This design was run with modified .lib files in place of the original ASAP7 PDK's. Gate delays, capacitances and power were changed (see the excerpt below), so these are not the results of the original ASAP7. The PDK's .lef, .gds and wire RC files are unchanged.

$ cat src/rtl/idss_pkg.sv
// Shared types and helpers for the IDSS row interface.
//   pixel_t         default-width feature-map pixel
//   feeder_state_e  feeder FSM states
//   NB_CSS          channels per IDSS (LE_select is 2 bits wide)
//   pix_addr()      word address of pixel (ch, r, c) in a W x H x ch map,
//                   also used by the output writer
package idss_pkg;

    localparam int NB_CSS  = 4;
    localparam int PIXEL_W = 16;

    typedef logic [PIXEL_W-1:0] pixel_t;

    typedef enum logic [2:0] {
        ST_IDLE,
        ST_FETCH,   // request pixel (or zero-fill a padded one)
        ST_WAIT,    // wait for read data of the granted request
        ST_LOAD,    // drive holding regs onto row_1..3 for current CSS
        ST_SHIFT,   // one-cycle column shift pulse
        ST_DONE
    } feeder_state_e;

    function automatic logic [31:0] pix_addr(input int ch, input int r, input int c,
                                             input int w, input int h);
        int a;
        a = (ch * h + r) * w + c;
        return 32'(a);
    endfunction

endpackage

$ cat src/rtl/idss_feeder_addr_gen.sv
// Channel / row / column walker for one strip plus padding detect and address.
//   clk, rst_in        clock, synchronous active-high reset
//   init, row_y        latch centre row and rewind to the first strip column
//   adv_r/adv_ch/adv_c step row index / channel / column (column wins)
//   ch, ridx           current channel and row index (0..2 => y-1..y+1)
//   last_r/ch/c        current counter is at its final value
//   pad                current pixel lies outside the map (always 0 unpadded)
//   addr               word address of the current pixel
// Macro IDSS_FEEDER_ZERO_PAD_EN widens the strip to c = -1..W.
module idss_feeder_addr_gen
    import idss_pkg::*;
#(
    parameter int W          = 1024,
    parameter int H          = 1024,
    parameter int ADDR_WIDTH = 20,
    parameter int RY_W       = 10
) (
    input  logic                  clk,
    input  logic                  rst_in,
    input  logic                  init,
    input  logic [RY_W-1:0]       row_y,
    input  logic                  adv_r,
    input  logic                  adv_ch,
    input  logic                  adv_c,
    output logic [1:0]            ch,
    output logic [1:0]            ridx,
    output logic                  last_r,
    output logic                  last_ch,
    output logic                  last_c,
    output logic                  pad,
    output logic [ADDR_WIDTH-1:0] addr
);

`ifdef IDSS_FEEDER_ZERO_PAD_EN
    localparam int C_FIRST = -1;
    localparam int C_LAST  = W;
`else
    localparam int C_FIRST = 0;
    localparam int C_LAST  = W - 1;
`endif

    logic [RY_W-1:0]    y_q;
    logic signed [31:0] c_q;
    logic signed [31:0] r_abs;

    always_ff @(posedge clk) begin
        if (rst_in) begin
            y_q  <= '0;
            ch   <= '0;
            ridx <= '0;
            c_q  <= C_FIRST;
        end else if (init) begin
            y_q  <= row_y;
            ch   <= '0;
            ridx <= '0;
            c_q  <= C_FIRST;
        end else if (adv_c) begin
            ch   <= '0;
            ridx <= '0;
            c_q  <= c_q + 32'sd1;
        end else if (adv_ch) begin
            ch   <= ch + 2'd1;
            ridx <= '0;
        end else if (adv_r) begin
            ridx <= ridx + 2'd1;
        end
    end

    assign r_abs   = $signed(32'(y_q)) + $signed(32'(ridx)) - 32'sd1;
    assign last_r  = (ridx == 2'd2);
    assign last_ch = (ch == 2'(NB_CSS - 1));
    assign last_c  = (c_q == C_LAST);

`ifdef IDSS_FEEDER_ZERO_PAD_EN
    assign pad = (r_abs < 0) || (r_abs >= H) || (c_q < 0) || (c_q >= W);
`else
    assign pad = 1'b0;
`endif

    // Out-of-map pixels never reach the memory, so their (meaningless)
    // address is only ever seen internally.
    assign addr = ADDR_WIDTH'(pix_addr(int'(ch), int'(r_abs), int'(c_q), W, H));

endmodule

$ cat src/rtl/idss_feeder.sv
// Producer side of the IDSS row interface: fetches a 3-row strip centred on
// row_y, channel by channel, and drives row_1..3 / LE_select / shift.
//   clk, rst_in            clock, synchronous active-high reset
//   start, row_y, busy     strip handshake (start only sampled in IDLE)
//   mem_req/addr/gnt       read request channel, held until granted
//   mem_rvalid/rdata       read data, one cycle after grant
//   row_1..3, LE_select    pixel rows y-1/y/y+1 and CSS being loaded
//   shift                  one-cycle column shift pulse
//   win_valid, win_ready   complete 3x3xNB_CSS window handshake
// Macro IDSS_FEEDER_ZERO_PAD_EN enables zero padding (W windows per strip,
// any row_y accepted); without it the strip gives W-2 windows and row_y
// must be in 1..H-2.
module idss_feeder
    import idss_pkg::*;
#(
    parameter int IO_DATA_WIDTH      = 16,
    parameter int FEATURE_MAP_WIDTH  = 1024,
    parameter int FEATURE_MAP_HEIGHT = 1024,
    parameter int ADDR_WIDTH         = 20
) (
    input  logic                                  clk,
    input  logic                                  rst_in,
    input  logic                                  start,
    input  logic [$clog2(FEATURE_MAP_HEIGHT)-1:0] row_y,
    output logic                                  busy,
    output logic                                  mem_req,
    output logic [ADDR_WIDTH-1:0]                 mem_addr,
    input  logic                                  mem_gnt,
    input  logic                                  mem_rvalid,
    input  logic [IO_DATA_WIDTH-1:0]              mem_rdata,
    output logic [IO_DATA_WIDTH-1:0]              row_1,
    output logic [IO_DATA_WIDTH-1:0]              row_2,
    output logic [IO_DATA_WIDTH-1:0]              row_3,
    output logic [1:0]                            LE_select,
    output logic                                  shift,
    output logic                                  win_valid,
    input  logic                                  win_ready
);

    localparam int RY_W = $clog2(FEATURE_MAP_HEIGHT);

    feeder_state_e state, state_nx;

    logic [2:0][IO_DATA_WIDTH-1:0] hold_q;
    logic [1:0]                    ncol_q;    // saturating count of shifted columns
    logic [1:0]                    ch, ridx;
    logic                          last_r, last_ch, last_c, pad;
    logic [ADDR_WIDTH-1:0]         gen_addr;
    logic                          init, adv_r, adv_ch, adv_c;
    logic                          cap, do_load, do_shift;
    logic                          row_ok, win_block;
    logic [IO_DATA_WIDTH-1:0]      cap_data;

    idss_feeder_addr_gen #(
        .W          (FEATURE_MAP_WIDTH),
        .H          (FEATURE_MAP_HEIGHT),
        .ADDR_WIDTH (ADDR_WIDTH),
        .RY_W       (RY_W)
    ) u_addr_gen (
        .clk     (clk),
        .rst_in  (rst_in),
        .init    (init),
        .row_y   (row_y),
        .adv_r   (adv_r),
        .adv_ch  (adv_ch),
        .adv_c   (adv_c),
        .ch      (ch),
        .ridx    (ridx),
        .last_r  (last_r),
        .last_ch (last_ch),
        .last_c  (last_c),
        .pad     (pad),
        .addr    (gen_addr)
    );

`ifdef IDSS_FEEDER_ZERO_PAD_EN
    assign row_ok = (int'(row_y) < FEATURE_MAP_HEIGHT);
`else
    assign row_ok = (row_y != '0) && (int'(row_y) < FEATURE_MAP_HEIGHT - 1);
`endif

    // The IDSS keeps loading whatever LE_select points at, so neither a new
    // load nor a shift may happen while the current window is unconsumed.
    assign win_block = win_valid && !win_ready;

    always_comb begin
        state_nx = state;
        init     = 1'b0;
        adv_r    = 1'b0;
        adv_ch   = 1'b0;
        adv_c    = 1'b0;
        cap      = 1'b0;
        do_load  = 1'b0;
        do_shift = 1'b0;
        unique case (state)
            ST_IDLE: begin
                if (start && row_ok) begin
                    init     = 1'b1;
                    state_nx = ST_FETCH;
                end
            end
            ST_FETCH: begin
                if (pad) begin
                    cap = 1'b1;
                    if (last_r) state_nx = ST_LOAD;
                    else        adv_r    = 1'b1;
                end else if (mem_gnt) begin
                    state_nx = ST_WAIT;
                end
            end
            ST_WAIT: begin
                if (mem_rvalid) begin
                    cap = 1'b1;
                    if (last_r) state_nx = ST_LOAD;
                    else begin
                        adv_r    = 1'b1;
                        state_nx = ST_FETCH;
                    end
                end
            end
            ST_LOAD: begin
                if (!win_block) begin
                    do_load = 1'b1;
                    if (last_ch) state_nx = ST_SHIFT;
                    else begin
                        adv_ch   = 1'b1;
                        state_nx = ST_FETCH;
                    end
                end
            end
            ST_SHIFT: begin
                if (!win_block) begin
                    do_shift = 1'b1;
                    if (last_c) state_nx = ST_DONE;
                    else begin
                        adv_c    = 1'b1;
                        state_nx = ST_FETCH;
                    end
                end
            end
            ST_DONE:  state_nx = ST_IDLE;
            default:  state_nx = ST_IDLE;
        endcase
    end

    assign busy     = (state != ST_IDLE);
    assign mem_req  = (state == ST_FETCH) && !pad;
    assign mem_addr = mem_req ? gen_addr : '0;
    assign shift    = do_shift;
    // Captures in FETCH are only ever padded pixels.
    assign cap_data = (state == ST_FETCH) ? '0 : mem_rdata;

    always_ff @(posedge clk) begin
        if (rst_in) begin
            state     <= ST_IDLE;
            hold_q    <= '0;
            row_1     <= '0;
            row_2     <= '0;
            row_3     <= '0;
            LE_select <= '0;
            win_valid <= 1'b0;
            ncol_q    <= '0;
        end else begin
            state <= state_nx;
            if (cap) hold_q[ridx] <= cap_data;
            if (do_load) begin
                row_1     <= hold_q[0];
                row_2     <= hold_q[1];
                row_3     <= hold_q[2];
                LE_select <= ch;
            end
            if (init) ncol_q <= '0;
            else if (do_shift && ncol_q != 2'd3) ncol_q <= ncol_q + 2'd1;
            // A window exists once this shift brings in the third column.
            if (do_shift && ncol_q >= 2'd2) win_valid <= 1'b1;
            else if (win_valid && win_ready) win_valid <= 1'b0;
        end
    end

endmodule
$ cat config.mk
export PLATFORM = asap7
export DESIGN_NAME = idss_feeder
export DESIGN_NICKNAME = d
export VERILOG_FILES = /design/src/rtl/idss_pkg.sv /design/src/rtl/idss_feeder_addr_gen.sv /design/src/rtl/idss_feeder.sv
export SDC_FILE = /design/constraint.sdc
export NUM_CORES = 1
export LEC_CHECK = 0
export BC_NLDM_LIB_FILES = /design/modified/asap7sc7p5t_AO_RVT_FF_nldm_211120.lib /design/modified/asap7sc7p5t_INVBUF_RVT_FF_nldm_220122.lib /design/modified/asap7sc7p5t_OA_RVT_FF_nldm_211120.lib /design/modified/asap7sc7p5t_SIMPLE_RVT_FF_nldm_211120.lib /design/modified/asap7sc7p5t_SEQ_RVT_FF_nldm_220123.lib
export BUFFER_PORTS_ARGS = -buffer_cell BUFx2_ASAP7_75t_R
export CAP_MARGIN = 15
export CORE_MARGIN = 1
export CORE_UTILIZATION = 41
export CORNER = BC
export CTS_BUF_LIST = BUFx16f_ASAP7_75t_R
export CTS_CLUSTER_SIZE = 40
export DETAILED_ROUTE_END_ITERATION = 10
export REMOVE_ABC_BUFFERS = 1
export SYNTH_ARGS = -nofsm -noshare
export SYNTH_HDL_FRONTEND = slang
export SYNTH_SLANG_ARGS = --single-unit
$ cat constraint.sdc
# times in ps, capacitances in fF
create_clock -name clk -period 340 [get_ports clk]
set_input_delay 34 -clock clk [delete_from_list [all_inputs] [get_ports clk]]
set_output_delay 34 -clock clk [all_outputs]
set_load 2 [all_outputs]
$ cat asap7_excerpts/config.mk
# Excerpt of asap7/config.mk
# A value set with ?= is a default, which the design's own settings replace.
export DONT_USE_CELLS          = *x1p*_ASAP7* *xp*_ASAP7*
export DONT_USE_CELLS          += SDF* ICG*
export PLACE_DENSITY ?= 0.60
export MIN_ROUTING_LAYER       ?= M2
export MIN_CLK_ROUTING_LAYER   ?= M4
export MAX_ROUTING_LAYER       ?= M7
$ cat asap7_excerpts/tech.lef
# Excerpt of asap7/lef/asap7_tech_1x_201209.lef
LAYER M1
  TYPE ROUTING ;
  DIRECTION VERTICAL ;
  PITCH 0.036 ;
  WIDTH 0.018 ;
END M1
LAYER M2
  TYPE ROUTING ;
  DIRECTION HORIZONTAL ;
  WIDTH 0.018 ;
  PITCH 0.045 0.036 ;
END M2
LAYER M3
  TYPE ROUTING ;
  DIRECTION VERTICAL ;
  PITCH 0.036 ;
  WIDTH 0.018 ;
END M3
LAYER M4
  TYPE ROUTING ;
  DIRECTION HORIZONTAL ;
  PITCH 0.048 ;
  WIDTH 0.024 ;
END M4
LAYER M5
  TYPE ROUTING ;
  DIRECTION VERTICAL ;
  PITCH 0.048 ;
  WIDTH 0.024 ;
END M5
LAYER M6
  TYPE ROUTING ;
  DIRECTION HORIZONTAL ;
  PITCH 0.064 ;
  WIDTH 0.032 ;
END M6
LAYER M7
  TYPE ROUTING ;
  DIRECTION VERTICAL ;
  PITCH 0.064 ;
  WIDTH 0.032 ;
  TYPE ROUTING ;
  DIRECTION VERTICAL ;
END M7
# Excerpt of asap7/lef/asap7sc7p5t_28_R_1x_220121a.lef
SITE asap7sc7p5t
  CLASS CORE ;
  SIZE 0.054 BY 0.270 ;
END asap7sc7p5t
$ cat asap7_excerpts/setRC.tcl
# Excerpt of asap7/setRC.tcl
# kohm/um and fF/um, for estimates until the routed wires are extracted.
set_layer_rc -layer M2 -resistance 4.62311E-02 -capacitance 1.84542E-01
set_layer_rc -layer M3 -resistance 3.63251E-02 -capacitance 1.53955E-01
set_layer_rc -layer M4 -resistance 2.03083E-02 -capacitance 1.89434E-01
set_layer_rc -layer M5 -resistance 1.93005E-02 -capacitance 1.71593E-01
set_layer_rc -layer M6 -resistance 1.18619E-02 -capacitance 1.76146E-01
set_layer_rc -layer M7 -resistance 1.25311E-02 -capacitance 1.47030E-01
set_wire_rc -signal -resistance 3.23151E-02 -capacitance 1.73323E-01
set_wire_rc -clock -resistance 5.13971E-02 -capacitance 1.44549E-01
$ cat asap7_excerpts/modified/cells.lib
/* modified .lib (not the original values) */
/* Excerpt of the modified library that the flow read. It holds, for a selection of cell families,
   the type with the most total area after synthesis of run 1. It also covers part of the worst
   setup path after layout of run 1. Some of that path's arcs have their delay table, with only the
   index points near the path's slews and loads. Where several tables fit an arc's edges, the
   slowest sets its delay; tables that set no delay on this path are left out. Further tables are
   examples, with their first few index points only. All files have the units and conditions of the
   first. Other cells, attributes and tables are omitted. */
/* /design/modified/asap7sc7p5t_AO_RVT_FF_nldm_211120.lib (modified) */
library (asap7sc7p5t_AO_RVT_FF_nldm_211120) {
  delay_model : table_lookup;
  capacitive_load_unit (1,ff);
  leakage_power_unit : "1pW";
  time_unit : "1ps";
  voltage_unit : "1V";
  input_threshold_pct_fall : 50;
  input_threshold_pct_rise : 50;
  nom_voltage : 0.77;
  output_threshold_pct_fall : 50;
  output_threshold_pct_rise : 50;
  slew_lower_threshold_pct_fall : 10;
  slew_lower_threshold_pct_rise : 10;
  slew_upper_threshold_pct_fall : 90;
  slew_upper_threshold_pct_rise : 90;
  lu_table_template (delay_template_7x7_x1) {
    variable_1 : input_net_transition;
    variable_2 : total_output_net_capacitance;
  }
  cell (AO21x1_ASAP7_75t_R) {
    area : 0.08748;
    leakage_power () {
      value : 120.562;
    }
    pin (Y) {
      direction : output;
      function : "(A1 * A2) + (B)";
      max_capacitance : 46.08;
      timing () {
        related_pin : "A1";
        timing_sense : positive_unate;
        timing_type : combinational;
        cell_rise (delay_template_7x7_x1) {
          index_1 ("5, 10");
          index_2 ("0.72, 1.44, 2.88");
          values ( \
            "12.1824, 14.4298, 18.4553", \
            "13.0499, 15.3009, 19.321" \
          );
        }
      }
    }
    pin (A1) {
      direction : input;
      capacitance : 0.79361;
    }
    pin (A2) {
      direction : input;
      capacitance : 0.811741;
    }
    pin (B) {
      direction : input;
      capacitance : 0.812113;
    }
  }
}
/* /design/modified/asap7sc7p5t_INVBUF_RVT_FF_nldm_220122.lib (modified) */
library (asap7sc7p5t_INVBUF_RVT_FF_nldm_211120) {
  lu_table_template (delay_template_7x7_x1) {
    variable_1 : input_net_transition;
    variable_2 : total_output_net_capacitance;
  }
  cell (BUFx2_ASAP7_75t_R) {
    area : 0.0729;
    leakage_power () {
      value : 149.603;
    }
    pin (Y) {
      direction : output;
      function : "A";
      max_capacitance : 92.16;
    }
    pin (A) {
      direction : input;
      capacitance : 0.675139;
    }
  }
  cell (BUFx3_ASAP7_75t_R) {
    area : 0.08748;
    pin (Y) {
      direction : output;
      function : "A";
      max_capacitance : 92.16;
      timing () {
        related_pin : "A";
        timing_sense : positive_unate;
        timing_type : combinational;
        cell_rise (delay_template_7x7_x1) {
          index_1 ("5, 10");
          index_2 ("1.44, 2.88");
          values ( \
            "8.23536, 9.4222", \
            "9.32074, 10.4921" \
          );
        }
      }
    }
    pin (A) {
      direction : input;
      capacitance : 0.81141;
    }
  }
  cell (INVx1_ASAP7_75t_R) {
    area : 0.04374;
    leakage_power () {
      value : 68.494;
    }
    pin (Y) {
      direction : output;
      function : "!A";
      max_capacitance : 46.08;
      timing () {
        related_pin : "A";
        timing_sense : negative_unate;
        timing_type : combinational;
        cell_rise (delay_template_7x7_x1) {
          index_1 ("10, 20, 40");
          index_2 ("1.44, 2.88, 5.76");
          values ( \
            "5.70207, 8.18233, 13.1221", \
            "7.51049, 10.4483, 15.3906", \
            "10.001, 13.9365, 19.8956" \
          );
        }
      }
    }
    pin (A) {
      direction : input;
      capacitance : 0.943528;
    }
  }
}
/* /design/modified/asap7sc7p5t_OA_RVT_FF_nldm_211120.lib (modified) */
library (asap7sc7p5t_OA_RVT_FF_nldm_211120) {
  lu_table_template (delay_template_7x7_x1) {
    variable_1 : input_net_transition;
    variable_2 : total_output_net_capacitance;
  }
  power_lut_template (power_template_7x7_x1) {
    variable_1 : input_transition_time;
    variable_2 : total_output_net_capacitance;
  }
  cell (OA211x2_ASAP7_75t_R) {
    area : 0.11664;
    leakage_power () {
      value : 188.976;
    }
    pin (Y) {
      direction : output;
      function : "(A1 * B * C) + (A2 * B * C)";
      max_capacitance : 92.16;
      timing () {
        related_pin : "A1";
        timing_sense : positive_unate;
        timing_type : combinational;
        cell_rise (delay_template_7x7_x1) {
          index_1 ("5, 10");
          index_2 ("1.44, 2.88");
          values ( \
            "17.0359, 19.5743", \
            "18.2853, 20.7394" \
          );
        }
      }
      internal_power () {
        related_pin : "C";
        when : "(!A1 * A2 * B)";
        rise_power (power_template_7x7_x1) {
          index_1 ("5, 10");
          index_2 ("1.44, 2.88, 5.76");
          values ( \
            "0.251546, 0.258122, 0.268243", \
            "0.249213, 0.255566, 0.265775" \
          );
        }
      }
    }
    pin (A1) {
      direction : input;
      capacitance : 0.725162;
    }
    pin (A2) {
      direction : input;
      capacitance : 0.764361;
    }
    pin (B) {
      direction : input;
      capacitance : 0.585603;
    }
    pin (C) {
      direction : input;
      capacitance : 0.59933;
    }
  }
}
/* /design/modified/asap7sc7p5t_SIMPLE_RVT_FF_nldm_211120.lib (modified) */
library (asap7sc7p5t_SIMPLE_RVT_FF_nldm_250407) {
  lu_table_template (delay_template_7x7) {
    variable_1 : input_net_transition;
    variable_2 : total_output_net_capacitance;
  }
  power_lut_template (power_template_7x7) {
    variable_1 : input_transition_time;
    variable_2 : total_output_net_capacitance;
  }
  cell (AND2x2_ASAP7_75t_R) {
    area : 0.08748;
    cell_leakage_power : 234.871;
    leakage_power () {
      value : 234.871;
    }
    pin (Y) {
      direction : output;
      function : "(A * B)";
      max_capacitance : 92.16;
    }
    pin (A) {
      direction : input;
      capacitance : 0.565527;
    }
    pin (B) {
      direction : input;
      capacitance : 0.577011;
    }
  }
  cell (AND2x4_ASAP7_75t_R) {
    area : 0.1458;
    pin (Y) {
      direction : output;
      function : "(A * B)";
      max_capacitance : 184.32;
      timing () {
        related_pin : "B";
        timing_sense : positive_unate;
        timing_type : combinational;
        cell_rise (delay_template_7x7) {
          index_1 ("5, 10");
          index_2 ("2.88, 5.76");
          values ( \
            "16.2971, 19.1924", \
            "17.9873, 20.8781" \
          );
        }
      }
    }
    pin (A) {
      direction : input;
      capacitance : 1.12829;
    }
    pin (B) {
      direction : input;
      capacitance : 1.0873;
    }
  }
  cell (FAx1_ASAP7_75t_R) {
    area : 0.20412;
    cell_leakage_power : 386.844;
    leakage_power () {
      value : 386.844;
    }
    pin (CON) {
      direction : output;
      function : "(!A * !B) + (!A * !CI) + (!B * !CI)";
      max_capacitance : 46.08;
      timing () {
        related_pin : "A";
        timing_sense : negative_unate;
        timing_type : combinational;
        when : "(!B * CI)";
        cell_fall (delay_template_7x7) {
          index_1 ("10, 20");
          index_2 ("1.44, 2.88, 5.76");
          values ( \
            "18.2966, 25.3271, 39.2908", \
            "20.7111, 27.7481, 41.7344" \
          );
        }
      }
    }
    pin (SN) {
      direction : output;
      function : "(A * B * !CI) + (A * !B * CI) + (!A * B * CI) + (!A * !B * !CI)";
      max_capacitance : 46.08;
    }
    pin (A) {
      direction : input;
      capacitance : 2.41107;
    }
    pin (B) {
      direction : input;
      capacitance : 2.64554;
    }
    pin (CI) {
      direction : input;
      capacitance : 1.94852;
    }
  }
  cell (NAND2x1_ASAP7_75t_R) {
    area : 0.08748;
    cell_leakage_power : 90.5483;
    leakage_power () {
      value : 90.5483;
    }
    pin (Y) {
      direction : output;
      function : "(!A) + (!B)";
      max_capacitance : 46.08;
      timing () {
        related_pin : "A";
        timing_sense : negative_unate;
        timing_type : combinational;
        cell_rise (delay_template_7x7) {
          index_1 ("5, 10, 20");
          index_2 ("0.72, 1.44, 2.88");
          values ( \
            "6.20395, 7.80576, 10.9194", \
            "7.51518, 9.12656, 12.2614", \
            "9.83544, 11.7527, 15.0112" \
          );
        }
      }
      internal_power () {
        related_pin : "B";
        rise_power (power_template_7x7) {
          index_1 ("5, 10");
          index_2 ("0.72, 1.44, 2.88");
          values ( \
            "0.225323, 0.246351, 0.265591", \
            "0.205508, 0.223752, 0.244972" \
          );
        }
      }
    }
    pin (A) {
      direction : input;
      capacitance : 1.55373;
    }
    pin (B) {
      direction : input;
      capacitance : 1.55599;
    }
  }
  cell (NOR2x1_ASAP7_75t_R) {
    area : 0.08748;
    cell_leakage_power : 106.884;
    leakage_power () {
      value : 106.884;
    }
    pin (Y) {
      direction : output;
      function : "(!A * !B)";
      max_capacitance : 46.08;
      timing () {
        related_pin : "A";
        timing_sense : negative_unate;
        timing_type : combinational;
        cell_rise (delay_template_7x7) {
          index_1 ("5, 10, 20");
          index_2 ("0.72, 1.44, 2.88");
          values ( \
            "6.79579, 8.68784, 12.3885", \
            "8.01646, 9.9689, 13.688", \
            "9.58907, 11.9169, 16.0495" \
          );
        }
      }
    }
    pin (A) {
      direction : input;
      capacitance : 1.14391;
    }
    pin (B) {
      direction : input;
      capacitance : 1.1594;
    }
  }
  cell (OR3x1_ASAP7_75t_R) {
    area : 0.08748;
    cell_leakage_power : 192.938;
    leakage_power () {
      value : 192.938;
    }
    pin (Y) {
      direction : output;
      function : "(A) + (B) + (C)";
      max_capacitance : 46.08;
      timing () {
        related_pin : "A";
        timing_sense : positive_unate;
        timing_type : combinational;
        cell_rise (delay_template_7x7) {
          index_1 ("5, 10");
          index_2 ("0.72, 1.44, 2.88");
          values ( \
            "7.48915, 9.04958, 11.9743", \
            "8.54415, 10.1066, 13.037" \
          );
        }
      }
    }
    pin (A) {
      direction : input;
      capacitance : 0.947858;
    }
    pin (B) {
      direction : input;
      capacitance : 0.889121;
    }
    pin (C) {
      direction : input;
      capacitance : 0.937089;
    }
  }
  cell (XNOR2x2_ASAP7_75t_R) {
    area : 0.16038;
    pin (Y) {
      direction : output;
      function : "(A * B) + (!A * !B)";
      max_capacitance : 92.16;
      timing () {
        related_pin : "A";
        timing_sense : non_unate;
        timing_type : combinational;
        cell_rise (delay_template_7x7) {
          index_1 ("5, 10, 20");
          index_2 ("1.44, 2.88");
          values ( \
            "13.2706, 14.7217", \
            "14.01, 15.4646", \
            "15.3043, 16.757" \
          );
        }
      }
    }
    pin (A) {
      direction : input;
      capacitance : 1.26622;
    }
    pin (B) {
      direction : input;
      capacitance : 1.18678;
    }
  }
  cell (XOR2x2_ASAP7_75t_R) {
    area : 0.16038;
    cell_leakage_power : 277.587;
    leakage_power () {
      value : 277.587;
    }
    pin (Y) {
      direction : output;
      function : "(A * !B) + (!A * B)";
      max_capacitance : 92.16;
    }
    pin (A) {
      direction : input;
      capacitance : 1.16512;
    }
    pin (B) {
      direction : input;
      capacitance : 1.26564;
    }
  }
}
/* /design/modified/asap7sc7p5t_SEQ_RVT_FF_nldm_220123.lib (modified) */
library (asap7sc7p5t_SEQ_RVT_FF_nldm_220123) {
  lu_table_template (delay_template_7x7) {
    variable_1 : input_net_transition;
    variable_2 : total_output_net_capacitance;
  }
  power_lut_template (passive_power_template_7x1) {
    variable_1 : input_transition_time;
  }
  cell (DFFHQNx1_ASAP7_75t_R) {
    area : 0.2916;
    leakage_power () {
      value : 334.55;
    }
    pin (QN) {
      direction : output;
      function : "IQN";
      max_capacitance : 46.08;
      timing () {
        related_pin : "CLK";
        timing_sense : non_unate;
        timing_type : rising_edge;
        cell_rise (delay_template_7x7) {
          index_1 ("5, 10");
          index_2 ("1.44, 2.88");
          values ( \
            "25.2186, 28.9224", \
            "26.2611, 29.9691" \
          );
        }
      }
    }
    pin (CLK) {
      direction : input;
      capacitance : 0.584651;
      internal_power () {
        when : "(!D * !QN)";
        fall_power (passive_power_template_7x1) {
          index_1 ("5, 10, 20");
          values ( \
            "1.1533, 1.14399, 1.13571" \
          );
        }
      }
    }
    pin (D) {
      direction : input;
      capacitance : 0.695912;
    }
    ff (IQN,IQNN) {
      clocked_on : "CLK";
      next_state : "!D";
    }
  }
}
# results with the modified .lib
# Yosys cells after proc, flatten, opt, wreduce, memory -nomap -nowiden
# Cells that the tools add are included.
[totals] ff_bits=150 word_cells=87
[op_classes] addsub=8 n_lt_le_gt_ge=4 eq_ne=13 mux=32 reduce_logical=16
[ops] op="48-bit bitwise mux" n=1
[ops] op="32-bit by 2-bit adder with 32-bit output, second input constant" n=1
[ops] op="16-bit demux with 2-bit select" n=1
[ops] op="32-bit by 11-bit == test with 1-bit output, second input constant" n=1
[ops] op="16-bit 2-to-1 mux" n=2
[ops] op="3-bit 2-to-1 mux" n=7
[ops] op="20-bit adder" n=1
[ops] op="20-bit 2-to-1 mux" n=1
[ops] op="1-bit 2-to-1 mux" n=18
[ops] op="3-bit case mux with 5 select lines" n=1
[ops] op="2-bit inequality test, second input constant" n=6
[ops] op="1-bit by 10-bit adder with 10-bit output, first input constant" n=1
[ops] op="10-bit by 2-bit adder with 10-bit output" n=1
[ops] op="10-bit less-than comparator, second input constant" n=1
[ops] op="10-bit nonzero test" n=1
[ops] op="10-bit by 2-bit subtractor with 10-bit output, second input constant" n=1
[ops] op="1-bit logical AND" n=7
[ops] op="2-bit by 1-bit adder with 2-bit output, second input constant" n=3
[ops] op="3-bit by 2-bit == test with 1-bit output, second input constant" n=2
[ops] op="5-bit AND reduction" n=1
[ops] op="2-bit == test, second input constant" n=2
[ops] op="4-bit OR reduction" n=1
[ops] op="3-bit by 1-bit == test with 1-bit output, second input constant" n=1
[ops] op="3-bit == test, second input constant" n=1
[ops] op="10 further kinds" n=10

# Longest topological paths before layout
# Gate-level depths: netlist of run 1.
[depth] depth_word=6 mapped_depth=13 depth_no_buf=12

# Hierarchy
# From an unflattened synthesis of run 1, not the netlist that was laid out.
[hier_totals] cells_unflattened=933 hier_area_um2=117.121
[by_module_without_submodules] module="idss_feeder" instances=1 cells_each=570 area_per_inst_um2=71.836
[by_module_without_submodules] module="idss_feeder_addr_gen" instances=1 cells_each=363 area_per_inst_um2=45.285

# Least setup slack after synthesis of run 1
# No wires, ideal clock.
[synth_path] path_kind="reg-to-output" from="reg u_addr_gen.ridx[1]" to="out mem_addr[19]" arrival_time_ps=331.7 slack_ps=-25.7 path_stages_with_launch=13 cell_sequence="DFFHQNx1 > BUFx2 > XNOR2x2 > AND2x2 > FAx1 > INVx1 > FAx1 > MAJx2 > MAJx2 > MAJx2 > MAJx2 > OA211x2 > OA31x2"
[synth_via] elab_chain_cells=5
[synth_lines] item="start: declaration" line_no="idss_feeder_addr_gen.sv:26" source="output logic [1:0] ridx,"
[synth_lines] item="start signal: assignment" line_no="idss_feeder_addr_gen.sv:65" source="ridx <= ridx + 2'd1;"
[synth_lines] item="10-bit by 2-bit adder with 10-bit output" line_no="idss_feeder_addr_gen.sv:69" source="assign r_abs = $signed(32'(y_q)) + $signed(32'(ridx)) - 32'sd1;"
[synth_lines] item="10-bit by 2-bit subtractor with 10-bit output" line_no="idss_feeder_addr_gen.sv:69"
[synth_lines] item="1-bit by 10-bit adder with 10-bit output" line_no="idss_pkg.sv:26" source="a = (ch * h + r) * w + c;"
[synth_lines] item="20-bit adder" line_no="idss_pkg.sv:26"
[synth_lines] item="20-bit 2-to-1 mux" line_no="idss_feeder.sv:148" source="assign mem_addr = mem_req ? gen_addr : '0;"
[synth_lines] item="end: declaration" line_no="idss_feeder.sv:27" source="output logic [ADDR_WIDTH-1:0] mem_addr,"
# No other way between the ends.

# Worst setup path after layout of run 1
[layout_path] from="reg u_addr_gen.ridx[1]" to="out mem_addr[17]"
# Same word-level chain as after synthesis.

# Cells and area after synthesis of run 1, for the excerpt's cell types
[synth_cells_by_type] cell_type="DFFHQNx1" n=150 area_um2=43.740
[synth_cells_by_type] cell_type="OA211x2" n=115 area_um2=13.414
[synth_cells_by_type] cell_type="NAND2x1" n=122 area_um2=10.673
[synth_cells_by_type] cell_type="BUFx2" n=59 area_um2=4.301
[synth_cells_by_type] cell_type="AND2x2" n=41 area_um2=3.587
[synth_cells_by_type] cell_type="INVx1" n=79 area_um2=3.455
[synth_cells_by_type] cell_type="XOR2x2" n=19 area_um2=3.047
[synth_cells_by_type] cell_type="XNOR2x2" n=16 area_um2=2.566
[synth_cells_by_type] cell_type="OR3x1" n=26 area_um2=2.274
[synth_cells_by_type] cell_type="NOR2x1" n=24 area_um2=2.100
[synth_cells_by_type] cell_type="AO21x1" n=15 area_um2=1.312
[synth_cells_by_type] cell_type="FAx1" n=4 area_um2=0.816
[synth_cells_by_type] cell_type="AND2x4" n=2 area_um2=0.292
[synth_cells_by_type] cell_type="other types (18)" n=116 area_um2=12.203
[synth_cells_by_type] cell_type="all cells" n=788 area_um2=103.780

# Cell delays on the worst setup path of the routed design of run 1
# Loads are pin plus wire capacitance. Wire resistance can move a delay away from a plain table lookup.
[layout_path_start] path_kind="reg-to-output" launch_clk_at_ps=35.4
[layout_arcs] cell_type="DFFHQNx1" arc="CLK to QN" edges="rise to rise" wire_delay_in_ps=0.0 input_slew_ps=9.6 load_fF=2.13 cell_delay_ps=27.9
[layout_arcs] cell_type="XNOR2x2" arc="A to Y" edges="rise to fall" wire_delay_in_ps=0.1 input_slew_ps=14.8 load_fF=2.10 cell_delay_ps=17.9
[layout_arcs] cell_type="AND2x4" arc="B to Y" edges="fall to fall" wire_delay_in_ps=0.2 input_slew_ps=6.7 load_fF=2.16 cell_delay_ps=15.5
[layout_arcs] cell_type="FAx1" arc="CI to CON" edges="fall to rise" wire_delay_in_ps=0.2 input_slew_ps=7.3 load_fF=2.09 cell_delay_ps=25.5
[layout_arcs] cell_type="FAx1" arc="CON to SN" edges="rise to fall" wire_delay_in_ps=0.0 input_slew_ps=46.4 load_fF=1.01 cell_delay_ps=19.1
[layout_arcs] cell_type="INVx1" arc="A to Y" edges="fall to rise" wire_delay_in_ps=0.1 input_slew_ps=28.9 load_fF=2.49 cell_delay_ps=11.0
[layout_arcs] cell_type="FAx1" arc="A to CON" edges="rise to fall" wire_delay_in_ps=0.2 input_slew_ps=14.3 load_fF=2.25 cell_delay_ps=23.2
[layout_arcs] cell_type="MAJx2" arc="C to Y" edges="fall to fall" wire_delay_in_ps=0.2 input_slew_ps=44.7 load_fF=1.40 cell_delay_ps=33.0
[layout_arcs] cell_type="MAJx2" arc="C to Y" edges="fall to fall" wire_delay_in_ps=0.1 input_slew_ps=10.7 load_fF=2.30 cell_delay_ps=26.7
[layout_arcs] cell_type="MAJx2" arc="C to Y" edges="fall to fall" wire_delay_in_ps=0.2 input_slew_ps=14.3 load_fF=1.37 cell_delay_ps=25.8
[layout_arcs] cell_type="MAJx2" arc="C to Y" edges="fall to fall" wire_delay_in_ps=0.1 input_slew_ps=11.2 load_fF=3.55 cell_delay_ps=29.2
[layout_arcs] cell_type="BUFx3" arc="A to Y" edges="fall to fall" wire_delay_in_ps=0.3 input_slew_ps=18.0 load_fF=1.36 cell_delay_ps=11.4
[layout_arcs] cell_type="XNOR2x2" arc="A to Y" edges="fall to rise" wire_delay_in_ps=0.1 input_slew_ps=4.3 load_fF=1.30 cell_delay_ps=13.0
[layout_arcs] cell_type="AND2x4" arc="B to Y" edges="rise to rise" wire_delay_in_ps=0.2 input_slew_ps=5.5 load_fF=0.97 cell_delay_ps=14.5
[layout_arcs] cell_type="BUFx3" arc="A to Y" edges="rise to rise" wire_delay_in_ps=0.1 input_slew_ps=7.1 load_fF=2.20 cell_delay_ps=9.3
[layout_capture] arrival_time_ps=340.9 t_required_ps=306.0 slack_ps=-34.9

# results with the modified .lib
==> run summary, run 1 <==
### STA
• **final worst-path setup slack** -34.9 ps
• **min cycle time layout** 375 ps
• **fmax** 2.67 GHz
• **setup tns final** -117 ps
• **final hold violation count** 0
• **post-route clock period utilization** 110%
• **RSZ-0062 raised after global routing** yes
• **worst slew margin relative to its limit** 34.5%
• **actual transition at the worst max-transition pin** 210 ps
• **final setup violation count** 5
• **final slew viol count** 0
• **Worst Skew** 5.21 ps

### Logic synthesis
• **Distinct cells, synth** 31
• **count of yosys warnings during synthesis** 1
• **simple-gate share of the synthesized area** 25.7%
• **synthesized netlist cell count** 788
• **top cell type by total area after synthesis** DFFHQNx1_ASAP7_75t_R
• **number of flip-flops and latches in the synthesized netlist** 150
• **share of flip-flops with an asynchronous set or reset** 0%
• **Cell Area, Synth** 104 um^2
• **area share of the largest cell type after synthesis** 42.1%
• **share of synthesized cell area in full adder, half adder and majority cells** 1.55%
• **main flop type after synthesis** DFFHQNx1_ASAP7_75t_R
• **sequential area share after synthesis** 42.1%
• **xor and xnor area share after synthesis** 5.41%
• **most repeated cell in the gate-level netlist after synthesis** DFFHQNx1_ASAP7_75t_R
• **largest cells by area after synthesis** DFFHQNx1_ASAP7_75t_R, OA211x2_ASAP7_75t_R, NAND2x1_ASAP7_75t_R
• **ranking of synthesized cells by instance count** DFFHQNx1_ASAP7_75t_R, NAND2x1_ASAP7_75t_R, OA211x2_ASAP7_75t_R
• **combinational family with the most area after synthesis** simple AND/OR/NAND/NOR gates
• **Compound-Gate Fraction of Synth Area** 17.6%
• **Post-Syn Area per Cell** 0.132 um^2

### Status
• **run status** finished with violations
• **violated checks** setup timing

### Worst setup path
• **worst reg2reg endpoint** u_addr_gen.c_q[31]
• **depth of the worst register-to-register path** 8
• **cell class contributing the biggest share of worst-path delay** adder cells
• **R2R setup slack** 66 ps
• **Worst EP required** 306 ps
• **Worst Path Arrival** 341 ps
• **CP Depth** 13
• **cell breakdown of the critical path** XNOR2x2 -> AND2x4 -> FAx1 -> INVx1 -> FAx1 -> MAJx2 -> MAJx2 -> MAJx2 -> MAJx2 -> BUFx3 -> XNOR2x2 -> AND2x4 -> BUFx3
• **endpoint type of the worst setup path** output port
• **RR Startpoint** u_addr_gen.c_q[0]
• **slowest CP cell** FAx1_ASAP7_75t_R
• **cell type with the highest occurrence count on the critical path** MAJx2_ASAP7_75t_R
• **kind of critical path** flip-flop to output port
• **Worst path max stage delay** 45 ps
• **combined buffer and inverter count along the critical path** 3
• **largest fanout on the critical path** 3
• **nature of the critical path startpoint** flip-flop

### CTS
• **CTS hold repair buffers** 0
• **clock-pin slew reported for the worst setup and hold paths after clock tree synthesis** 10 ps
• **clock tree sinks** 150
• **clock network latency to the later pin of the worst-skew pair** 37 ps
• **maximum root-to-sink buffer count** 2
• **Max H-tree Level** 4
• **Num CTS Buffers** 17
• **CTS tree** done
• **cell at the root of the clock tree** BUFx16f_ASAP7_75t_R

### Pwr
• **part of the power in the clock network** 35.8%
• **fraction of power consumed by combinational cells** 16.8%
• **total leakage power** 167 nW
• **highest ir drop seen on vdd** 7.61 mV
• **share of power burned in registers** 47.4%
• **switching power** 0.632 mW
• **Sw Ratio** 26.1%
• **internal power** 1.79 mW
• **pwr dens** 20100 nW/um^2

### Finish
• **Syn-to-layout area delta** 16.3%
• **multi-input gate area in the final layout** 52.4 um^2
• **Layout Cells excl Fill** 1007
• **Antenna Cells** 0
• **register area** 43.7 um^2
• **total of fill cells in the finished design** 1309
• **share of layout cells above drive strength 1** 43.4%
• **Final Net Count** 914

### Die
• **area of the die** 321 um^2
• **io pins** 106
• **starting density of the core** 41.7%
• **area of the core** 249 um^2
• **Die Height** 17.9 um
• **Die X** 17.9 um
• **count of standard-cell rows** 58

### Global route
• **largest net degree at the start of global routing** 115
• **number of global-route vias before repair** 6203
• **total routing usage reported by global routing** 7.16%
• **grt ovf** 0
• **first-pass GRT wire length** 3030 um

### Worst hold path
• **WHS Path Cells** 2
• **class of the worst hold path** input pin to flip-flop
• **Min-Delay Endpoint** state[2]
• **startpoint of the lowest-slack hold path** rst_in

### Placed design
• **worst slack at placement** -14.2 ps
• **Routability Congestion** 0.527
• **half-perimeter wire length after placement** 1330 um
• **IO buf count** 105
• **Placed Instances** 972

### Route
• **iteration count of the initial detailed-routing pass** 4
• **DRC Markers** 0
• **antenna-violating nets left** 0
• **Avg Vias per Cell** 6.93
• **Total Routed Length** 1930 um
• **routed via count** 6975
• **per-cell routed wire length** 1.91 um
• **DRT iter0 DRCs** 230

### Flow run
• **# Max-Cap Violations** 0

[what timing repair did]
item                                    4_1_cts  5_1_grt
endpoints found under the setup margin        5        5
setup buffers                                 1        2
pin swaps                                     8        3
gates resized for setup                       7        2
[registers in the layout (all words and copies together) (netlist names)]
signal           cells
u_addr_gen.ch        2
state                3
hold_q              48
LE_select            2
row_2               16
u_addr_gen.c_q      32
ncol_q               2
u_addr_gen.ridx      2
row_1               16
row_3               16
win_valid            1
u_addr_gen.y_q      10
[metal layers]
layer | GRT usage [%] | routed length [um]
M6 | 0 | 0
M3 | 13.3 | 897
M5 | 1.85 | 48
M2 | 17.6 | 843
M4 | 2.36 | 138
M7 | 0 | 0
[kinds of logic (layout without fill, tap and decap cells)]
| family | after synthesis | after routing |
|---|---|---|
| compound gates | 159 | 159 |
| xor+xnor | 35 | 35 |
| fa+ha+maj | 10 | 10 |
| buf+inv | 139 | 242 |
| flops | 150 | 150 |
| simple gates | 295 | 295 |
[power by group through the flow]
stage / sequential [mW] / clock, mW / combinational [mW]
floorplan: 1.18 / 0 / 0.344
global route: 1.15 / 0.895 / 0.426
global placement: 1.18 / 0 / 0.406
CTS: 1.15 / 0.877 / 0.409
finish: 1.15 / 0.867 / 0.408
detailed placement: 1.18 / 0 / 0.405
[layout by cell type (no fill, tap or decap), types with 18 or more instances in the layout]
master                netlist  routed
AND2x2_ASAP7_75t_R         41      39
AND3x1_ASAP7_75t_R         32      32
BUFx16f_ASAP7_75t_R         0      18
BUFx2_ASAP7_75t_R          59     100
BUFx3_ASAP7_75t_R           0      29
DFFHQNx1_ASAP7_75t_R      150     150
INVx1_ASAP7_75t_R          79      78
NAND2x1_ASAP7_75t_R       122     121
NOR2x1_ASAP7_75t_R         24      24
OA211x2_ASAP7_75t_R       115     115
OR3x1_ASAP7_75t_R          26      26
XOR2x2_ASAP7_75t_R         19      19
[through the flow]
| step | power, mW | util [%] | instance area [um^2] | hold WS (ps) |
|---|---|---|---|---|
| floorplan | 1.52 | - | 99.3 | 31.6 |
| global route | 2.47 | 48.6 | 121 | 9.98 |
| CTS | 2.44 | 48.5 | 120 | 9.09 |
| global placement | 1.58 | 45.3 | 113 | 36.9 |
| finish | 2.43 | 48.6 | 121 | 9.32 |
| detailed placement | 1.58 | 45.3 | 113 | 37.0 |
[how the worst max path moves through the flow]
stage / start / end / slack [ps]
5_1_grt: u_addr_gen.ridx[1] / mem_addr[17] / -48
3_5_place_dp: u_addr_gen.ridx[1] / mem_addr[19] / -14
3_3_place_gp: u_addr_gen.ridx[1] / mem_addr[19] / -13
2_1_floorplan: state[0] / row_1[0] / -94
4_1_cts: u_addr_gen.ridx[1] / mem_addr[19] / -40
6_report: u_addr_gen.ridx[1] / mem_addr[17] / -35
[area by class of cell]
| cell class | instances | area share (%) |
|---|---|---|
| multi-input cells | 499 | 43.4 |
| clock buffers | 18 | 4.78 |
| flip-flops and latches | 150 | 36.2 |
| clock inverters | 14 | 1.50 |
| well taps | 116 | 2.80 |
| inverters | 79 | 2.87 |
| repair buffers | 131 | 8.38 |
Note: power is estimated with default switching activity, not from simulation.
==> run 2: changes to the inputs <==
Settings changed: TNS_END_PERCENT set to 30.
# results with the modified .lib
==> run 2 against run 1 <==
  * The run still ends with setup timing unresolved
  * Global-route usage about the same
  * Hold slack got worse by 0.073 ps
  * Register-to-register slack about the same
  * Critical path type unchanged
  * Clock power about the same
  * Clock skew increased by 0.55 ps
  * Non-clock buffer count decreased by 3
  * Sequential cell count unchanged
  * Critical endpoint is now mem_addr[19]
  * Worst setup slack got worse by 0.37 ps
  * First-iteration DRC count increased by 2.6%
  * Largest power group unchanged
  * Total power about the same
==> run summary, run 2 (synthesis results as in run 1) <==
### Status
• **violated checks** setup timing
• **run status** finished with violations

### CTS
• **setup bufs post-CTS** 0, -1
• **clock tree sinks** 150, unchanged
• **maximum root-to-sink buffer count** 2, unchanged
• **Num CTS Buffers** 17, unchanged
• **CTS tree** done
• **cell at the root of the clock tree** BUFx16f_ASAP7_75t_R
• **clock-pin slew reported for the worst setup and hold paths after clock tree synthesis** 10 ps, about the same
• **Max H-tree Level** 4, unchanged
• **clock network latency to the later pin of the worst-skew pair** 37 ps, about the same

### Finish
• **Final Util** 48.4%, -0.14 points
• **commonest non-fill, non-tap cell in the layout** DFFHQNx1_ASAP7_75t_R
• **Biggest register** hold_q
• **final standard cell area without fillers** 120 um^2, -0.29%
• **largest registers** hold_q: 48 flops, u_addr_gen.c_q: 32 flops
• **Antenna Cells** 0, unchanged
• **Syn-to-layout area delta** 16.0%
• **share of layout cells above drive strength 1** 43.2%, -0.19 points
• **Final Net Count** 911, -0.33%
• **commonest non-fill, non-tap cells in the layout** DFFHQNx1_ASAP7_75t_R, NAND2x1_ASAP7_75t_R, OA211x2_ASAP7_75t_R, BUFx2_ASAP7_75t_R, INVx1_ASAP7_75t_R
• **Layout Cells excl Fill** 1004, -0.30%
• **number of flip-flops under the largest register name** 48, unchanged

### STA
• **min cycle time layout** 375 ps, +0.366 ps
• **final hold violation count** 0, unchanged
• **Worst Skew** 5.76 ps, +0.547 ps
• **setup tns final** -109 ps, +8.17 ps
• **Min Hold Slack** 9.25 ps, -0.0733 ps
• **final worst-path setup slack** -35.2 ps, -0.366 ps
• **post-route clock period utilization** 110%, about the same
• **final setup violation count** 4, -1
• **fmax** 2.66 GHz, about the same
• **worst slew margin relative to its limit** 32.7%, -1.8 points
• **RSZ-0062 raised after global routing** yes
• **actual transition at the worst max-transition pin** 215 ps, +5.76 ps
• **final slew viol count** 0, unchanged

### Worst hold path
• **class of the worst hold path** input pin to flip-flop
• **startpoint of the lowest-slack hold path** rst_in

### Route
• **Total Routed Length** 1920 um, -0.21%
• **DRC Markers** 0, unchanged
• **routed via count** 6947, -0.40%
• **antenna-violating nets left** 0, unchanged
• **DRT iter0 DRCs** 236, +2.6%
• **Avg Vias per Cell** 6.92, -0.10%
• **per-cell routed wire length** 1.92 um, about the same
• **iteration count of the initial detailed-routing pass** 4, unchanged

### Worst setup path
• **crit path launch** u_addr_gen.ridx[1]
• **RR Startpoint** u_addr_gen.c_q[0]
• **nature of the critical path startpoint** flip-flop
• **Worst EP required** 306 ps, about the same
• **Worst Path Arrival** 341 ps, about the same
• **kind of critical path** flip-flop to output port
• **endpoint type of the worst setup path** output port
• **largest fanout on the critical path** 3, unchanged

### Die
• **Die Height** 17.9 um, unchanged
• **area of the die** 321 um^2, unchanged
• **Die X** 17.9 um, unchanged
• **area of the core** 249 um^2, unchanged
• **count of standard-cell rows** 58, unchanged
• **io pins** 106, unchanged
• **starting density of the core** 41.7%, unchanged

### Pwr
• **part of the power in the clock network** 35.8%, about the same
• **switching power** 0.632 mW, about the same
• **pwr dens** 20100 nW/um^2, +0.25%
• **total leakage power** 165 nW, -0.67%
• **total power** 2.42 mW, about the same
• **internal power** 1.79 mW, about the same
• **share of power burned in registers** 47.4%, about the same
• **highest ir drop seen on vdd** 8.19 mV, +7.6%
• **fraction of power consumed by combinational cells** 16.7%, about the same
• **Sw Ratio** 26.1%, about the same

### Global route
• **largest net degree at the start of global routing** 115, unchanged
• **total routing usage reported by global routing** 7.14%, -0.019 points
• **grt ovf** 0, unchanged
• **first-pass GRT wire length** 3020 um, -0.23%
• **number of global-route vias before repair** 6197, -0.097%

### Placed design
• **placed cell areas** 113 um^2, unchanged
• **worst slack at placement** -14.2 ps, unchanged
• **IO buf count** 105, unchanged
• **half-perimeter wire length after placement** 1330 um, unchanged
• **Placed Instances** 972, unchanged
• **Routability Congestion** 0.527, unchanged

### Flow run
• **# Max-Cap Violations** 0, unchanged

## run 2: changes by cell type in the layout (fill, tap and decap cells not counted), sizes merged
cell | before | now
BUF | 149 | 146
## run 2: what timing repair did
action                     CTS  global route
pin swaps                    5             1
setup endpoints to repair    5             4
gates resized for setup      6             0
hold buffers                 0             0
## run 2: final timing paths
kind	endpoint	slack, ps	cells past startpoint
worst max-delay path	mem_addr[19]	-35	12
worst min register to register	ncol_q[1]	37	2
worst max register to register	u_addr_gen.c_q[31]	65	8
worst min-delay path	state[2]	9	2
## run 2: power by group through the flow
stage | logic, mW | registers, mW | clock network [mW]
CTS | 0.409 | 1.15 | 0.877
global placement | 0.406 | 1.18 | 0
finish | 0.406 | 1.15 | 0.869
detailed placement | 0.405 | 1.18 | 0
global route | 0.424 | 1.15 | 0.895
floorplan | 0.344 | 1.18 | 0
## run 2: final cells by class
class | count | area, um^2
Fill cell | 1306 | 128
Multi-Input combinational cell | 499 | 52.4
Sequential cell | 150 | 43.7
Timing Repair Buffer | 128 | 9.83
Clock buffer | 18 | 5.77
Inverter | 79 | 3.47
Tap cell | 116 | 3.38
Clock inverter | 14 | 1.81
## run 2: worst max-delay path: stages (launching register included)
cell and delay [ps]:
DFFHQNx1_ASAP7_75t_R 28, XNOR2x2_ASAP7_75t_R 18, AND2x4_ASAP7_75t_R 16, FAx1_ASAP7_75t_R 45
INVx1_ASAP7_75t_R 11, FAx1_ASAP7_75t_R 23, MAJx2_ASAP7_75t_R 33, MAJx2_ASAP7_75t_R 27
MAJx2_ASAP7_75t_R 26, MAJx2_ASAP7_75t_R 30, OA211x2_ASAP7_75t_R 23, OA31x2_ASAP7_75t_R 15
BUFx3_ASAP7_75t_R 10
## run 2: layer usage
metal	vias to the layer above	wire [um]	track usage, %
M7	-	0	0
M6	0	0	0
M5	0	48	1.85
M4	65	132	2.36
M3	284	895	13.2
M2	3776	847	17.6
M1	2822	-	-
